**src/rtl/mash111_acc_chain_pkg.sv**
```systemverilog
// Shared types and constants for the MASH 1-1-1 accumulator chain.
package mash111_acc_chain_pkg;
  localparam int ACC_W  = 16;
  localparam int LFSR_W = 15;
  localparam int OP_W   = 4;
  localparam int STAGES = 3;

  typedef logic [LFSR_W-1:0] lfsr_t;
  typedef logic [OP_W-1:0]   nc_op_t;

  localparam lfsr_t LFSR_SEED = 15'h4A3F;

  typedef struct packed {
    nc_op_t add1;
    nc_op_t add2;
    nc_op_t minus;
  } nc_ops_t;

  // x^15 + x^14 + 1, shifting towards bit 0; bit 0 is the dither output
  function automatic lfsr_t lfsr_next(lfsr_t s);
    return {s[0] ^ s[1], s[LFSR_W-1:1]};
  endfunction

  // a + b or a + 2*b on single carry bits, widened to the operand width
  function automatic nc_op_t carry_sum(logic a, logic b, logic b_x2);
    nc_op_t bw;
    bw = b_x2 ? {{(OP_W-2){1'b0}}, b, 1'b0} : {{(OP_W-1){1'b0}}, b};
    return {{(OP_W-1){1'b0}}, a} + bw;
  endfunction
endpackage

```
**src/rtl/mash111_acc_chain_if.sv**
```systemverilog
// Sample strobe / fractional word in, noise-cancellation operands out.
interface mash111_acc_chain_if
  import mash111_acc_chain_pkg::*;
#(
  parameter int W = ACC_W
);
  logic         en;
  logic [W-1:0] frac;
  logic         dither_en;
  nc_op_t       add1;
  nc_op_t       add2;
  nc_op_t       minus;
  logic         valid;

  modport master (
    output en, frac, dither_en,
    input  add1, add2, minus, valid
  );

  modport slave (
    input  en, frac, dither_en,
    output add1, add2, minus, valid
  );
endinterface

```
**src/rtl/mash111_acc_chain_acc_stage.sv**
```systemverilog
// One first-order accumulator: W-bit residue register, carry-out of the add is combinational.
module mash_acc_stage #(
  parameter int W = 16
) (
  input  logic         clk,
  input  logic         rst,
  input  logic         en,
  input  logic [W-1:0] a,
  input  logic         cin,
  output logic         carry,
  output logic [W-1:0] acc
);
  logic [W:0] sum;

  assign sum   = {1'b0, acc} + {1'b0, a} + {{W{1'b0}}, cin};
  assign carry = sum[W];

  always_ff @(posedge clk) begin
    if (rst)     acc <= '0;
    else if (en) acc <= sum[W-1:0];
  end
endmodule

```
**src/rtl/mash111_acc_chain.sv**
```systemverilog
// Pipelined MASH 1-1-1 chain: three accumulators, carry delay lines, NC operand registers.
module mash111_acc_chain
  import mash111_acc_chain_pkg::*;
#(
  parameter int    P_ACC_WIDTH = ACC_W,
  parameter lfsr_t P_LFSR_SEED = LFSR_SEED
) (
  input  logic                clk,
  input  logic                rst,
  mash111_acc_chain_if.slave  bus
);
  localparam int W = P_ACC_WIDTH;

  logic [STAGES-1:0][W-1:0] acc;
  logic [STAGES-1:0][W-1:0] opnd;
  logic [STAGES-1:0]        cin;
  logic [STAGES-1:0]        carry;
  logic [STAGES-1:0][1:0]   cdly;   // [i][0] = c[n-1], [i][1] = c[n-2]
  lfsr_t                    lfsr;
  nc_ops_t                  ops_d, ops_q;
  logic                     valid_q;

  // Stage k+1 sees the registered residue of stage k, so the chain is pipelined
  assign opnd = {acc[1], acc[0], bus.frac};
  assign cin  = {1'b0, 1'b0, lfsr[0] & bus.dither_en};

  for (genvar i = 0; i < STAGES; i++) begin : g_stage
    mash_acc_stage #(.W(W)) u_stage (
      .clk   (clk),
      .rst   (rst),
      .en    (bus.en),
      .a     (opnd[i]),
      .cin   (cin[i]),
      .carry (carry[i]),
      .acc   (acc[i])
    );
  end

  always_comb begin
    ops_d       = '0;
    ops_d.add1  = carry_sum(cdly[0][1], cdly[1][0], 1'b0);
    ops_d.add2  = carry_sum(carry[2],   cdly[2][1], 1'b0);
    ops_d.minus = carry_sum(cdly[1][1], cdly[2][0], 1'b1);
  end

  always_ff @(posedge clk) begin
    if (rst) begin
      cdly    <= '0;
      ops_q   <= '0;
      valid_q <= 1'b0;
      lfsr    <= P_LFSR_SEED;
    end else begin
      valid_q <= bus.en;
      if (bus.en) begin
        for (int i = 0; i < STAGES; i++) cdly[i] <= {cdly[i][0], carry[i]};
        ops_q <= ops_d;
        lfsr  <= lfsr_next(lfsr);
      end
    end
  end

  assign bus.add1  = ops_q.add1;
  assign bus.add2  = ops_q.add2;
  assign bus.minus = ops_q.minus;
  assign bus.valid = valid_q;
endmodule

```
**src/flat_wrapper.sv**
```systemverilog
// flat-port wrapper written by rule: the top's interface ports become plain ports
module mash111_acc_chain_flat import mash111_acc_chain_pkg::*;
#(
  parameter int    P_ACC_WIDTH = ACC_W,
  parameter lfsr_t P_LFSR_SEED = LFSR_SEED
)
  (clk, rst, bus_en, bus_frac, bus_dither_en, bus_add1, bus_add2, bus_minus, bus_valid);
  mash111_acc_chain_if bus_i ();
  input  logic clk;
  input  logic rst;
  input wire logic [$bits(bus_i.en)-1:0] bus_en;
  input wire logic [$bits(bus_i.frac)-1:0] bus_frac;
  input wire logic [$bits(bus_i.dither_en)-1:0] bus_dither_en;
  output wire logic [$bits(bus_i.add1)-1:0] bus_add1;
  output wire logic [$bits(bus_i.add2)-1:0] bus_add2;
  output wire logic [$bits(bus_i.minus)-1:0] bus_minus;
  output wire logic [$bits(bus_i.valid)-1:0] bus_valid;
  assign bus_i.en = bus_en;
  assign bus_i.frac = bus_frac;
  assign bus_i.dither_en = bus_dither_en;
  assign bus_add1 = bus_i.add1;
  assign bus_add2 = bus_i.add2;
  assign bus_minus = bus_i.minus;
  assign bus_valid = bus_i.valid;
  mash111_acc_chain #(.P_ACC_WIDTH(P_ACC_WIDTH), .P_LFSR_SEED(P_LFSR_SEED)) u_core (.clk(clk), .rst(rst), .bus(bus_i));
endmodule
```
**config.mk**
```make
export PLATFORM = asap7
export DESIGN_NAME = mash111_acc_chain_flat
export DESIGN_NICKNAME = d
export VERILOG_FILES = /design/src/rtl/mash111_acc_chain_pkg.sv /design/src/rtl/mash111_acc_chain_if.sv /design/src/rtl/mash111_acc_chain_acc_stage.sv /design/src/rtl/mash111_acc_chain.sv /design/src/flat_wrapper.sv
export SDC_FILE = /design/constraint.sdc
export NUM_CORES = 1
export LEC_CHECK = 0
export BUFFER_PORTS_ARGS = -buffer_cell BUFx2_ASAP7_75t_R
export CAP_MARGIN = 25
export CORE_ASPECT_RATIO = 1.2
export CORE_UTILIZATION = 40
export CORNER = WC
export CTS_CLUSTER_SIZE = 40
export DETAILED_ROUTE_END_ITERATION = 8
export GPL_ROUTABILITY_DRIVEN = 0
export PLACE_DENSITY = 0.58
export SYNTH_ARGS = -nofsm -noshare
export SYNTH_HDL_FRONTEND = slang
export SYNTH_HIERARCHICAL = 1
export SYNTH_MINIMUM_KEEP_SIZE = 0
export SYNTH_SLANG_ARGS = --single-unit
```
**constraint.sdc**
```tcl
# times in ps, capacitances in fF
create_clock -name clk -period 1640 [get_ports clk]
set_input_delay 246 -clock clk [delete_from_list [all_inputs] [get_ports clk]]
set_output_delay 246 -clock clk [all_outputs]
set_load 5 [all_outputs]
```
==> results of run 1 <==
==> final timing paths <==
| check | start | endpoint | slack, ps | cells after the start |
|---|---|---|---|---|
| worst max register to register | u_core/g_stage[1].u_stage/acc[0] | u_core/bus.add2[0] | 975 | 14 |
| worst min-delay path | u_core/lfsr[2] | u_core/lfsr[2] | 94 | 2 |
| worst min register to register | u_core/lfsr[2] | u_core/lfsr[2] | 94 | 2 |
| worst max-delay path | bus_en | u_core/g_stage[2].u_stage/acc[11] | 958 | 7 |
==> report_power, final <==
| group | leakage [nW] | switching [W] | internal [W] | total, W |
|---|---|---|---|---|
| logic | 1040 | 0.0000310 | 0.0000283 | 0.0000603 |
| registers | 209 | 0.00000567 | 0.0000492 | 0.0000551 |
| clock network | 38.2 | 0.0000193 | 0.0000150 | 0.0000344 |
| total | 1290 | 0.0000560 | 0.0000925 | 0.000150 |
==> critical path: stages <==
cell                 delay (ps)
BUFx4_ASAP7_75t_R           100
BUFx3_ASAP7_75t_R           123
INVx1_ASAP7_75t_R           111
NOR2x1_ASAP7_75t_R           35
AO221x1_ASAP7_75t_R          54
OR3x1_ASAP7_75t_R            29
AND3x2_ASAP7_75t_R           39
==> cell usage in the layout (no fill, tap or decap), types with 20 or more instances in the layout <==
cell type,count
BUFx2_ASAP7_75t_R,26
AOI21x1_ASAP7_75t_R,20
AND3x1_ASAP7_75t_R,25
OA21x2_ASAP7_75t_R,32
AO22x1_ASAP7_75t_R,27
OAI21x1_ASAP7_75t_R,27
AO21x1_ASAP7_75t_R,33
AND2x2_ASAP7_75t_R,78
DFFHQNx1_ASAP7_75t_R,75
OA211x2_ASAP7_75t_R,30
NAND2x1_ASAP7_75t_R,82
XNOR2x2_ASAP7_75t_R,37
OR2x2_ASAP7_75t_R,22
INVx2_ASAP7_75t_R,26
INVx1_ASAP7_75t_R,81
OR3x1_ASAP7_75t_R,43
==> routing by layer <==
layer / vias up / part of all wire [%] / wire length, um
M7: - / 0 / 0
M6: 0 / 0 / 0
M5: 0 / 2.0 / 37
M4: 32 / 3.9 / 72
M3: 171 / 51 / 938
M2: 3853 / 43 / 792
M1: 2892 / - / -
==> final cells by class <==
type | count | area [um^2] | share of cell area [%]
multi-input cells | 618 | 69.8 | 65.8
flip-flops and latches | 75 | 21.9 | 20.6
inverters | 113 | 5.58 | 5.26
well taps | 128 | 3.73 | 3.52
repair buffers | 28 | 2.08 | 1.96
clock buffers | 10 | 1.36 | 1.28
clock inverters | 6 | 1.34 | 1.26
tie cells | 8 | 0.350 | 0.330
==> synthesized netlist by cell type (3+ instances only) <==
master                 n  area share, %
NAND2x1_ASAP7_75t_R   82            7.0
INVx1_ASAP7_75t_R     81            3.5
AND2x2_ASAP7_75t_R    78            6.7
DFFHQNx1_ASAP7_75t_R  75             21
OR3x1_ASAP7_75t_R     43            3.7
BUFx2_ASAP7_75t_R     42            3.0
XNOR2x2_ASAP7_75t_R   37            5.8
AO21x1_ASAP7_75t_R    33            2.8
OA21x2_ASAP7_75t_R    32            3.2
OA211x2_ASAP7_75t_R   30            3.4
AO22x1_ASAP7_75t_R    27            3.5
OAI21x1_ASAP7_75t_R   27            3.1
INVx2_ASAP7_75t_R     26            1.5
AND3x1_ASAP7_75t_R    25            2.1
OR2x2_ASAP7_75t_R     22            1.9
AOI21x1_ASAP7_75t_R   20            2.3
NOR2x1_ASAP7_75t_R    18            1.5
XNOR2x1_ASAP7_75t_R   18            3.1
AND4x1_ASAP7_75t_R    15            1.5
AOI211x1_ASAP7_75t_R  15            2.6
NOR3x1_ASAP7_75t_R    15            2.4
AO32x1_ASAP7_75t_R    13            1.5
MAJx2_ASAP7_75t_R     12            1.5
AO221x1_ASAP7_75t_R    9            1.3
OR4x1_ASAP7_75t_R      9           0.90
FAx1_ASAP7_75t_R       6            1.2
INVx4_ASAP7_75t_R      6           0.51
OA31x2_ASAP7_75t_R     6            1.3
BUFx3_ASAP7_75t_R      5           0.43
BUFx5_ASAP7_75t_R      4           0.46
AND3x2_ASAP7_75t_R     3           0.30
AO21x2_ASAP7_75t_R     3           0.30
AO222x2_ASAP7_75t_R    3           0.51
AO31x2_ASAP7_75t_R     3           0.69
AO32x2_ASAP7_75t_R     3           0.39
AOI221x1_ASAP7_75t_R   3           0.60
BUFx6f_ASAP7_75t_R     3           0.43
OA221x2_ASAP7_75t_R    3           0.69
OR5x1_ASAP7_75t_R      3           0.34
==> through the flow <==
step,worst slack [ps],power [W],area [um^2]
4_1_cts,961,0.000151,106
2_1_floorplan,895,0.000112,102
3_5_place_dp,853,0.000117,103
3_3_place_gp,853,0.000117,103
5_1_grt,939,0.000156,106
6_report,958,0.000150,106
==> flip-flops by register name (all words and copies together) (netlist names) <==
| name | count |
|---|---|
| u_core/g_stage.u_stage/acc | 48 |
| u_core/lfsr | 15 |
| u_core/cdly | 5 |
| u_core/bus.add1 | 2 |
| u_core/bus.add2 | 2 |
| u_core/bus.minus | 2 |
| u_core/bus.valid | 1 |
==> cell families (layout without fill, tap and decap cells) <==
family	Yosys count	count (layout)
xor+xnor	56	56
fa+ha+maj	18	18
buf+inv	169	157
compound gates	230	230
flops	75	75
other cells	1	8
simple gates	314	314
==> results, run 1 <==
- The run finished with clean final reports.
- The number of placed cells counting well taps is 970.
- The number of nets with antenna violations after routing is 0.
- The area of the core is 251 um^2.
- The post-cts hold buffer count is 0.
- Setup repair after global routing left no endpoint under its margin.
- The synthesized netlist devotes 28.1% of its cell area to compound gates.
- The max-capacitance violation count is 0.
- The global-route congestion overflow total is 0.
- The setup-violating endpoint count in the final report is 0.
- The detailed-route wire length is 1840 um.
- The count of different cell masters after synthesis is 44.
- Cells fill 42.3% of the core in the end.
- STA classifies the critical path endpoint as a flip-flop.
- The net count of the finished layout is 879.
- The worst setup path category is in2reg.
- The largest buffer count on any clock path is 2.
- Fill cells in the final layout number 1310.
- For this run, design rule violations remaining after detail routing come to 0.
- The number of hold violations in the final report is 0.
- The sequential-to-total area share from yosys stat is 21.4%.
- The die height is 19.5 um.
- The via count of the first global-routing pass is 6579.
- Headroom to the max-slew limit came out at 36.5%.
- Port buffering added 26 buffers.
- The number of top-level pins is 33.
- CTS saw 75 sinks.
- Entering global routing, the biggest net connects 60 pins.
- Summed over all cells, the static leakage comes to 1290 nW.
- The worst hold slack after final layout is 94.2 ps.
- The final route contains 6948 vias.
- The primary flip-flop cell chosen by synthesis mapping is DFFHQNx1_ASAP7_75t_R.
- The clock buffer count from CTS is 9.
- After layout, the minimum clock period comes to 682 ps.
- The clock-pin transition on the worst setup and hold timing paths is 47 ps.
- The global-route wire length before repair is 3010 um.
- After global routing, the most crowded layer is M2.
- The top fanout value on the critical path is 59.
- The number of setup buffers added after CTS is 0.
- The M3 usage in global routing is 14.8%.
- The highest ir drop seen on vdd is 0.391 mV.
- In the finished design, the share of the clock period the worst path needs comes to 41.6%.
- The type of origin of the critical path is an input port.
- TritonCTS built the clock tree.
- For the worst setup path, the data arrival time is 756 ps.
- The post-detailed-placement half-perimeter wirelength is 1380 um.
- Across the routed clock network, the largest skew measured is 8.91 ps.
- The maximum level of the CTS H-tree is 3.
- The total negative slack for setup checks is 0 ps.
- The number of core rows is 64.
- From synthesis to final layout, the design area changed by 3.90%.
- Once the clock tree was built, the resizer swapped 0 gates to a different size.
- The combinational family with the most area after synthesis is simple AND/OR/NAND/NOR gates.
- Dividing total power by cell area gives a power density of 1410 nW/um^2.
- The min-delay analysis places its worst path in the category reg2reg.
- Summing every instance area after synthesis gives 102 um^2.
- The later pin in the worst-skew pair is clocked with a latency of 99 ps.
- The mean post-synth cell area is 0.118 um^2.
- The routed length per instance is 1.87 um.
- The adder and majority gate portion of the synthesized area is 2.74%.
- The number of inserted diodes is 0.
- For the pin with the worst max-slew slack, the measured transition is 203 ps.
- The required time reported for the critical path endpoint is 1714 ps.
- The number of non-filler instances in the completed layout is 986.
- The first-pass iteration count of the detailed router is 4.
- The total number of yosys warnings is 36.
- The via density per instance is 7.05.
- The global-route track usage on M4 is 1.31%.
- Clock tree synthesis selected as its root buffer the cell BUFx4_ASAP7_75t_R.
- After synthesis, the share of flip-flops with an asynchronous set or reset is 0%.
- Global routing consumed, on the M2 layer, 15.7% of the routing resources.
- Summing the areas of all xor and xnor instances in the mapped netlist gives 9.05% of the synthesized area.
- For this run, the top clock speed supported by timing is 1470 MHz.
- The number of cells produced by synthesis is 863.
- For this configuration, the core starts out at a cell density of 40.7%.
- Global routing used 6.94% of the available tracks across all layers.
- The final number of max-transition violations is 0.
- The number of register bits inferred by synthesis is 75.
- The area enclosed by the die boundary is 324 um^2.
- The violation count after the first detailed-route iteration is 75.
- The share of layout cells above drive strength 1 is 36.5%.
- The area fraction in and, or, nand and nor cells after synthesis is 28.5%.
- The die width is 16.6 um.
Note: power is estimated with default switching activity, not from simulation.
==> run 2, diff against run 1 <==
- clock period: 1640 -> 660 ps (I/O delays scaled with it)
==> results, run 2 (synthesis gave the netlist of run 1 again) <==
- The worst register-to-register path begins at u_core/g_stage[2].u_stage/acc[0].
- The count of buffering cells on the critical path with inverters included is 4.
- Summed over all layers, the routed wires come to 1930 um.
- The summed area of non-filler cells in the final layout is 107 um^2.
- The most prevalent standard cell on the critical path is INVx1_ASAP7_75t_R.
- Once routing completed, OpenROAD measured the worst setup slack at 26.7 ps.
- Entering global routing, the biggest net connects 40 pins.
- The area of the core is 251 um^2.
- The first global-routing pass estimated 3120 um of wire.
- STA puts the critical path data arrival time at 709 ps.
- The number of hold violations in the final report is 0.
- The number of cells on the worst hold path is 2.
- The number of I/O port buffers is 26.
- The global-route congestion overflow total is 0.
- Walking the worst path, the cells encountered are INVx1, FAx1, INVx1, FAx1, INVx1, OA211x2, OA31x2, OAI21x1, OA21x2, NOR2x1, OA21x2, INVx1, OA211x2, AO32x1.
- Between clock sinks in the finished design, the worst skew comes to 8.99 ps.
- The routed length per instance is 1.93 um.
- On the worst path, the slowest cell contributes a delay of 83 ps.
- Derived from the worst setup path, the maximum achievable clock frequency is 1580 MHz.
- The flow ran to the end, and the final reports show no timing, DRC or antenna violations.
- Setup violations remaining at the end of the flow were counted as 0.
- Wire segments on M3 add up to 968 um in the final route.
- Using the TritonRoute via totals, the vias-per-cell ratio works out to 7.13.
- The most common cell after layout, fill and taps aside is NAND2x1_ASAP7_75t_R.
- The worst setup path category is reg2reg.
- The global-route track usage on M4 is 1.23%.
- At the pin with the least slew margin, the transition time is 175 ps.
- For this run, global-route usage on M2 was measured as 17.2%.
- Setup repair after global routing left no endpoint under its margin.
- In the global route stage, M3 resource usage came out at 15.1%.
- The flip-flop count of the largest register, all copies and words added is 48.
- In the final layout, the registers with the most flip-flops are u_core/g_stage.u_stage/acc (48), u_core/lfsr (15), u_core/cdly (5).
- The wire-length estimate of the detail-placed layout is 1450 um.
- The worst setup slack for register-to-register paths is 27 ps.
- The required time reported for the critical path endpoint is 736 ps.
- The area enclosed by the die boundary is 324 um^2.
- The largest register by flop count is u_core/g_stage.u_stage/acc.
- The H-tree was split into 3 levels.
- The worst min-delay path category is in2reg.
- Summed over all cells, the static leakage comes to 1300 nW.
- Across the run, the number of max-cap violations was 0.
- The number of core rows is 64.
- The starting density of the core is 40.7%.
- The total vias in the final route is 7114.
- The count of clock tree sinks is 75.
- The share of layout cells above drive strength 1 is 37.4%.
- The clock buffer count from CTS is 9.
- The critical path launch point is u_core/g_stage[2].u_stage/acc[0].
- In the layout the commonest cells are 82 x NAND2x1_ASAP7_75t_R, 81 x INVx1_ASAP7_75t_R, 78 x AND2x2_ASAP7_75t_R.
- The worst flop-to-flop path endpoint is u_core/bus.add2[0].
- The clock-pin transition on the worst setup and hold timing paths is 47 ps.
- The via count of the first global-routing pass is 6603.
- The clock passes through at most 2 buffers.
- The highest ir drop seen on vdd is 1.26 mV.
- On the critical path, the stage with the largest delay is an instance of DFFHQNx1_ASAP7_75t_R.
- The terminating pin of the worst hold path is u_core/bus.add1[1].
- The worst setup path is launched from a flip-flop.
- During I/O placement, the number of pins put on the boundary was 33.
- In this run, the number of DRC markers left after iteration 0 of detailed routing was 135.
- Across every metal layer, demand over resource in global routing totals 7.28%.
- In the final timing run, aggregate negative setup slack is 0 ps.
- The cell family contributing the most delay on the critical path is compound AO/OA/AOI/OAI gates.
- The total DRC errors in the routed layout is 0.
- The die height is 19.5 um.
- The worst setup path is captured at a flip-flop.
- At the end of the flow the core is filled with cells to 42.7%.
- The top fanout value on the critical path is 4.
- The area growth from synthesis to layout is 4.95%.
- The share of the cycle needed by the critical path after routing is 96.0%.
- After clock tree synthesis, the flow added hold-fix buffers numbering 0.
- The number of antenna diodes in the final layout is 0.
- The startpoint identified for the worst hold timing path is rst.
- The cell area after placement is 104 um^2.
- TritonCTS built the clock tree.
- The clock insertion delay at the later pin of the skew report is 100 ps.
- The clock period minus final worst setup slack is 633 ps.
- In this run the tightest slew margin relative to its limit is 45.2%.
- Power spread over the standard cell area amounts to 3490 nW/um^2.
- The wire length on M4 is 85 um.
- The number of nets with antenna violations after routing is 0.
- The cell sitting at the root of the clock tree is a BUFx4_ASAP7_75t_R.
- Counting cells, the worst reg-to-reg path comes to 14.
- The die width is 16.6 um.
- The worst setup slack before clock tree synthesis is 20.9 ps.
- For this run, the detailed router's first-pass iteration total came to 4.
- The final number of max-transition violations is 0.
- For this run, the post-layout net count is 891.
- The busiest layer in global routing is M2.
- The wire length the detailed router placed on M2 is 836 um.
[run 2: changes by cell type in the layout (fill, tap and decap cells not counted), sizes merged]
cell / before / now
BUF: 38 / 50
CKINVDC: 3 / 4
INV: 116 / 115
[run 2: layout make-up]
| class | instances | area, um^2 |
|---|---|---|
| clock buffers | 10 | 1.36 |
| fillers | 1325 | 144 |
| multi-input cells | 618 | 69.8 |
| flip-flops and latches | 75 | 21.9 |
| clock inverters | 6 | 1.52 |
| tie cells | 8 | 0.350 |
| inverters | 113 | 5.58 |
| repair buffers | 40 | 2.99 |
| well taps | 128 | 3.73 |
[run 2: power breakdown]
part	internal, W	total [W]	leakage (nW)	switching [W]
Combinational	0.0000710	0.000150	1060	0.0000783
Sequential	0.000122	0.000137	209	0.0000142
Clock	0.0000372	0.0000870	37.3	0.0000497
[run 2: metrics by stage]
step                      hold slack [ps]  total power (W)  instances
after floorplan                      90.3         0.000277        870
after global placement               94.1         0.000291        980
after detailed placement             94.1         0.000292        980
after CTS                            67.1         0.000376        996
after global routing                 63.3         0.000389        998
final                                65.9         0.000374        998
[run 2: timing repair]
item	4_1_cts	5_1_grt
setup buffers	0	2
resized for setup	0	0
endpoints found under the setup margin	0	1
[run 2: worst max-delay path by stage]
stage | to | slack, ps | depth (start not counted)
floorplan | u_core/bus.add2[0] | 17 | 15
global placement | u_core/bus.add2[0] | 27 | 14
detailed placement | u_core/bus.add2[0] | 21 | 14
CTS | u_core/bus.add2[0] | 11 | 14
global route | u_core/bus.add2[0] | 1 | 14
finish | u_core/bus.add2[0] | 27 | 14
[run 2: metal layers]
| metal | share of wire (%) | vias up |
|---|---|---|
| M7 | 0 | - |
| M6 | 0 | 0 |
| M5 | 1.8 | 0 |
| M4 | 4.4 | 35 |
| M3 | 50 | 211 |
| M2 | 43 | 3953 |
| M1 | - | 2915 |
==> run 3, diff against run 2 <==
- clock period: 660 -> 795 ps (I/O delays scaled with it)
==> results, run 3 (synthesis gave the netlist of run 1 again) <==
- After floorplanning, the core was divided into 64 placement rows.
- The max-capacitance violation count is 0.
- The number of hold violations in the final report is 0.
- TritonCTS built the clock tree.
- Across all hold checks on the routed design, the worst slack comes to 87.7 ps.
- The number of top-level pins is 33.
- The setup-violating endpoint count in the final report is 0.
- For the worst-skew pair, the clock arrives at the later sink with an insertion delay of 99 ps.
- The cell area after placement is 104 um^2.
- Compared with the post-synthesis result, the final layout area differs by 4.31%.
- The M3 usage in global routing is 14.4%.
- The final net count is 880.
- The die height is 19.5 um.
- In the global route stage, overall resource usage came out at 7.02%.
- The final route contains 6983 vias.
- The register with the most flip-flops in the final layout is u_core/g_stage.u_stage/acc.
- In the routed design, unresolved DRC markers number 0.
- The pin count of the biggest net entering global routing is 42.
- The number of buffers and inverters on the critical path is 4.
- The clock buffer count from CTS is 9.
- The worst-case headroom to the max-slew limit is 30.7%.
- The most common cell after layout, fill and taps aside is NAND2x1_ASAP7_75t_R.
- For this design, the CTS-stage hold fixing added 0 buffers.
- The worst-case IR drop observed on VDD is 0.860 mV.
- The routed length per instance is 1.88 um.
- Of the cells placed in the final design, the portion with a size suffix greater than 1 is 36.6%.
- The global-route congestion overflow total is 0.
- The first TritonRoute pass finished after 4 iterations.
- The maximum level of the CTS H-tree is 3.
- The type of origin of the critical path is a flip-flop.
- The cell sitting at the root of the clock tree is a BUFx4_ASAP7_75t_R.
- The busiest layer in global routing is M2.
- The flow ran to the end, and the final reports show no timing, DRC or antenna violations.
- The final worst clock skew is 9.57 ps.
- The critical path goes through INVx1, FAx1, INVx1, FAx1, INVx1, OA211x2, OA31x2, OAI21x1, OA21x2, NOR2x1, OA21x2, INVx1, OA211x2, AO32x1.
- The number of I/O port buffers is 26.
- Global routing consumed, on the M4 layer, 1.25% of the routing resources.
- The cell family contributing the most delay on the critical path is compound AO/OA/AOI/OAI gates.
- The area enclosed by the die boundary is 324 um^2.
- The starting density of the core is 40.7%.
- The register with the most flip-flops in the layout has 48 of them.
- With fillers left out, the area of the finished cells amounts to 107 um^2.
- After detailed placement, the design holds a cell count of 971.
- After detailed routing, the number of vias per cell comes to 7.07.
- In this run the post-CTS setup repair buffer count came out at 0.
- The worst setup path category is reg2reg.
- The data arrival at the endpoint of the critical path is 730 ps.
- The total negative slack for setup checks is 0 ps.
- The cell with the largest stage delay on the worst path is DFFHQNx1_ASAP7_75t_R.
- The smallest clock period supported by the final layout is computed as 654 ps.
- The M2 routing resource usage after global routing is 16.4%.
- The number of nets with antenna violations after routing is 0.
- The number of inserted diodes is 0.
- At the worst endpoint, the required time is 871 ps.
- In this design, the stage delay of the slowest critical-path cell is 81 ps.
- The final number of max-transition violations is 0.
- The first global-routing pass estimated 3040 um of wire.
- Among the stages of the critical path, the cell type that occurs most often is INVx1_ASAP7_75t_R.
- The final critical path takes up 82.3% of the cycle.
- The power density over the cells is 2880 nW/um^2.
- Based on the critical path, the design can be clocked at up to 1530 MHz.
- The largest registers in the layout are u_core/g_stage.u_stage/acc (48), u_core/lfsr (15), u_core/cdly (5).
- In the layout the commonest cells are 82 x NAND2x1_ASAP7_75t_R, 81 x INVx1_ASAP7_75t_R, 78 x AND2x2_ASAP7_75t_R.
- Measured along the x axis, the die boundary spans 16.6 um.
- The core region is 251 um^2.
- The top fanout value on the critical path is 4.
- The clock-pin transition on the worst setup and hold timing paths is 43 ps.
- Post-CTS repair changed the size of 0 cells.
- The via count of the first global-routing pass is 6523.
- The worst setup path is captured at a flip-flop.
- The count of clock tree sinks is 75.
- The fill cell instance count of the final layout is 1352.
- The utilization after layout is 42.5%.
- Wires add up to 1860 um.
- The finished layout holds 987 standard cells, fillers aside.
- The worst min-delay path category is in2reg.
- Setup repair after global routing left no endpoint under its margin.
- The violation count after the first detailed-route iteration is 120.
- The largest buffer count on any clock path is 2.
- The worst setup slack for register-to-register paths is 141 ps.
- Detailed placement ended at an HPWL of 1400 um.
- The leakage component of the power is 1290 nW.
- At the pin with the least slew margin, the transition time is 222 ps.
==> run 3: cell count changes in the layout (fill, tap and decap cells not counted) <==
cell | before | now
BUFx5_ASAP7_75t_R | 1 | 0
INVx5_ASAP7_75t_R | 2 | 1
CKINVDCx6p67_ASAP7_75t_R | 1 | 0
CKINVDCx5p33_ASAP7_75t_R | 2 | 4
BUFx2_ASAP7_75t_R | 38 | 28
==> run 3: report_power, final <==
part	switching (W)	leakage (nW)	internal, W
sequential	0.0000118	209	0.000101
combinational	0.0000641	1040	0.0000583
clock	0.0000395	36.9	0.0000307
total	0.000115	1290	0.000190
==> run 3: worst register-to-register path, stage by stage (launching register included) <==
cell,delay (ps)
DFFHQNx1_ASAP7_75t_R,81
INVx1_ASAP7_75t_R,34
FAx1_ASAP7_75t_R,40
INVx1_ASAP7_75t_R,34
FAx1_ASAP7_75t_R,49
INVx1_ASAP7_75t_R,31
OA211x2_ASAP7_75t_R,73
OA31x2_ASAP7_75t_R,51
OAI21x1_ASAP7_75t_R,35
OA21x2_ASAP7_75t_R,50
NOR2x1_ASAP7_75t_R,20
OA21x2_ASAP7_75t_R,41
INVx1_ASAP7_75t_R,21
OA211x2_ASAP7_75t_R,39
AO32x1_ASAP7_75t_R,35
==> run 3: per-stage QoR <==
step                setup WS [ps]  power, W
floorplan                     152  0.000230
global placement              149  0.000241
detailed placement            146  0.000241
CTS                           140  0.000309
global route                  109  0.000320
finish                        141  0.000307
==> run 3: worst paths after layout <==
path                                                          end  cells past startpoint                        startpoint
worst min-delay path            u_core/g_stage[2].u_stage/acc[10]                      2                               rst
worst min register to register                     u_core/lfsr[2]                      2                    u_core/lfsr[2]
worst max-delay path                           u_core/bus.add2[0]                     14  u_core/g_stage[1].u_stage/acc[0]
worst max register to register                 u_core/bus.add2[0]                     14  u_core/g_stage[1].u_stage/acc[0]
==> run 3: per-layer routing <==
metal | share of wire (%) | routed length [um]
M2 | 43 | 798
M3 | 50 | 929
M4 | 4.6 | 85
M5 | 2.3 | 42
M6 | 0 | 0
M7 | 0 | 0
==> run 3: layout make-up <==
class	instances	area, um^2	share of cell area (%)
Clock buffer	10	1.36	1.27
Tie cell	8	0.350	0.328
Tap cell	128	3.73	3.50
Sequential cell	75	21.9	20.5
Timing Repair Buffer	29	2.14	2.01
Multi-Input combinational cell	618	69.8	65.5
Inverter	113	5.58	5.24
Clock inverter	6	1.71	1.60
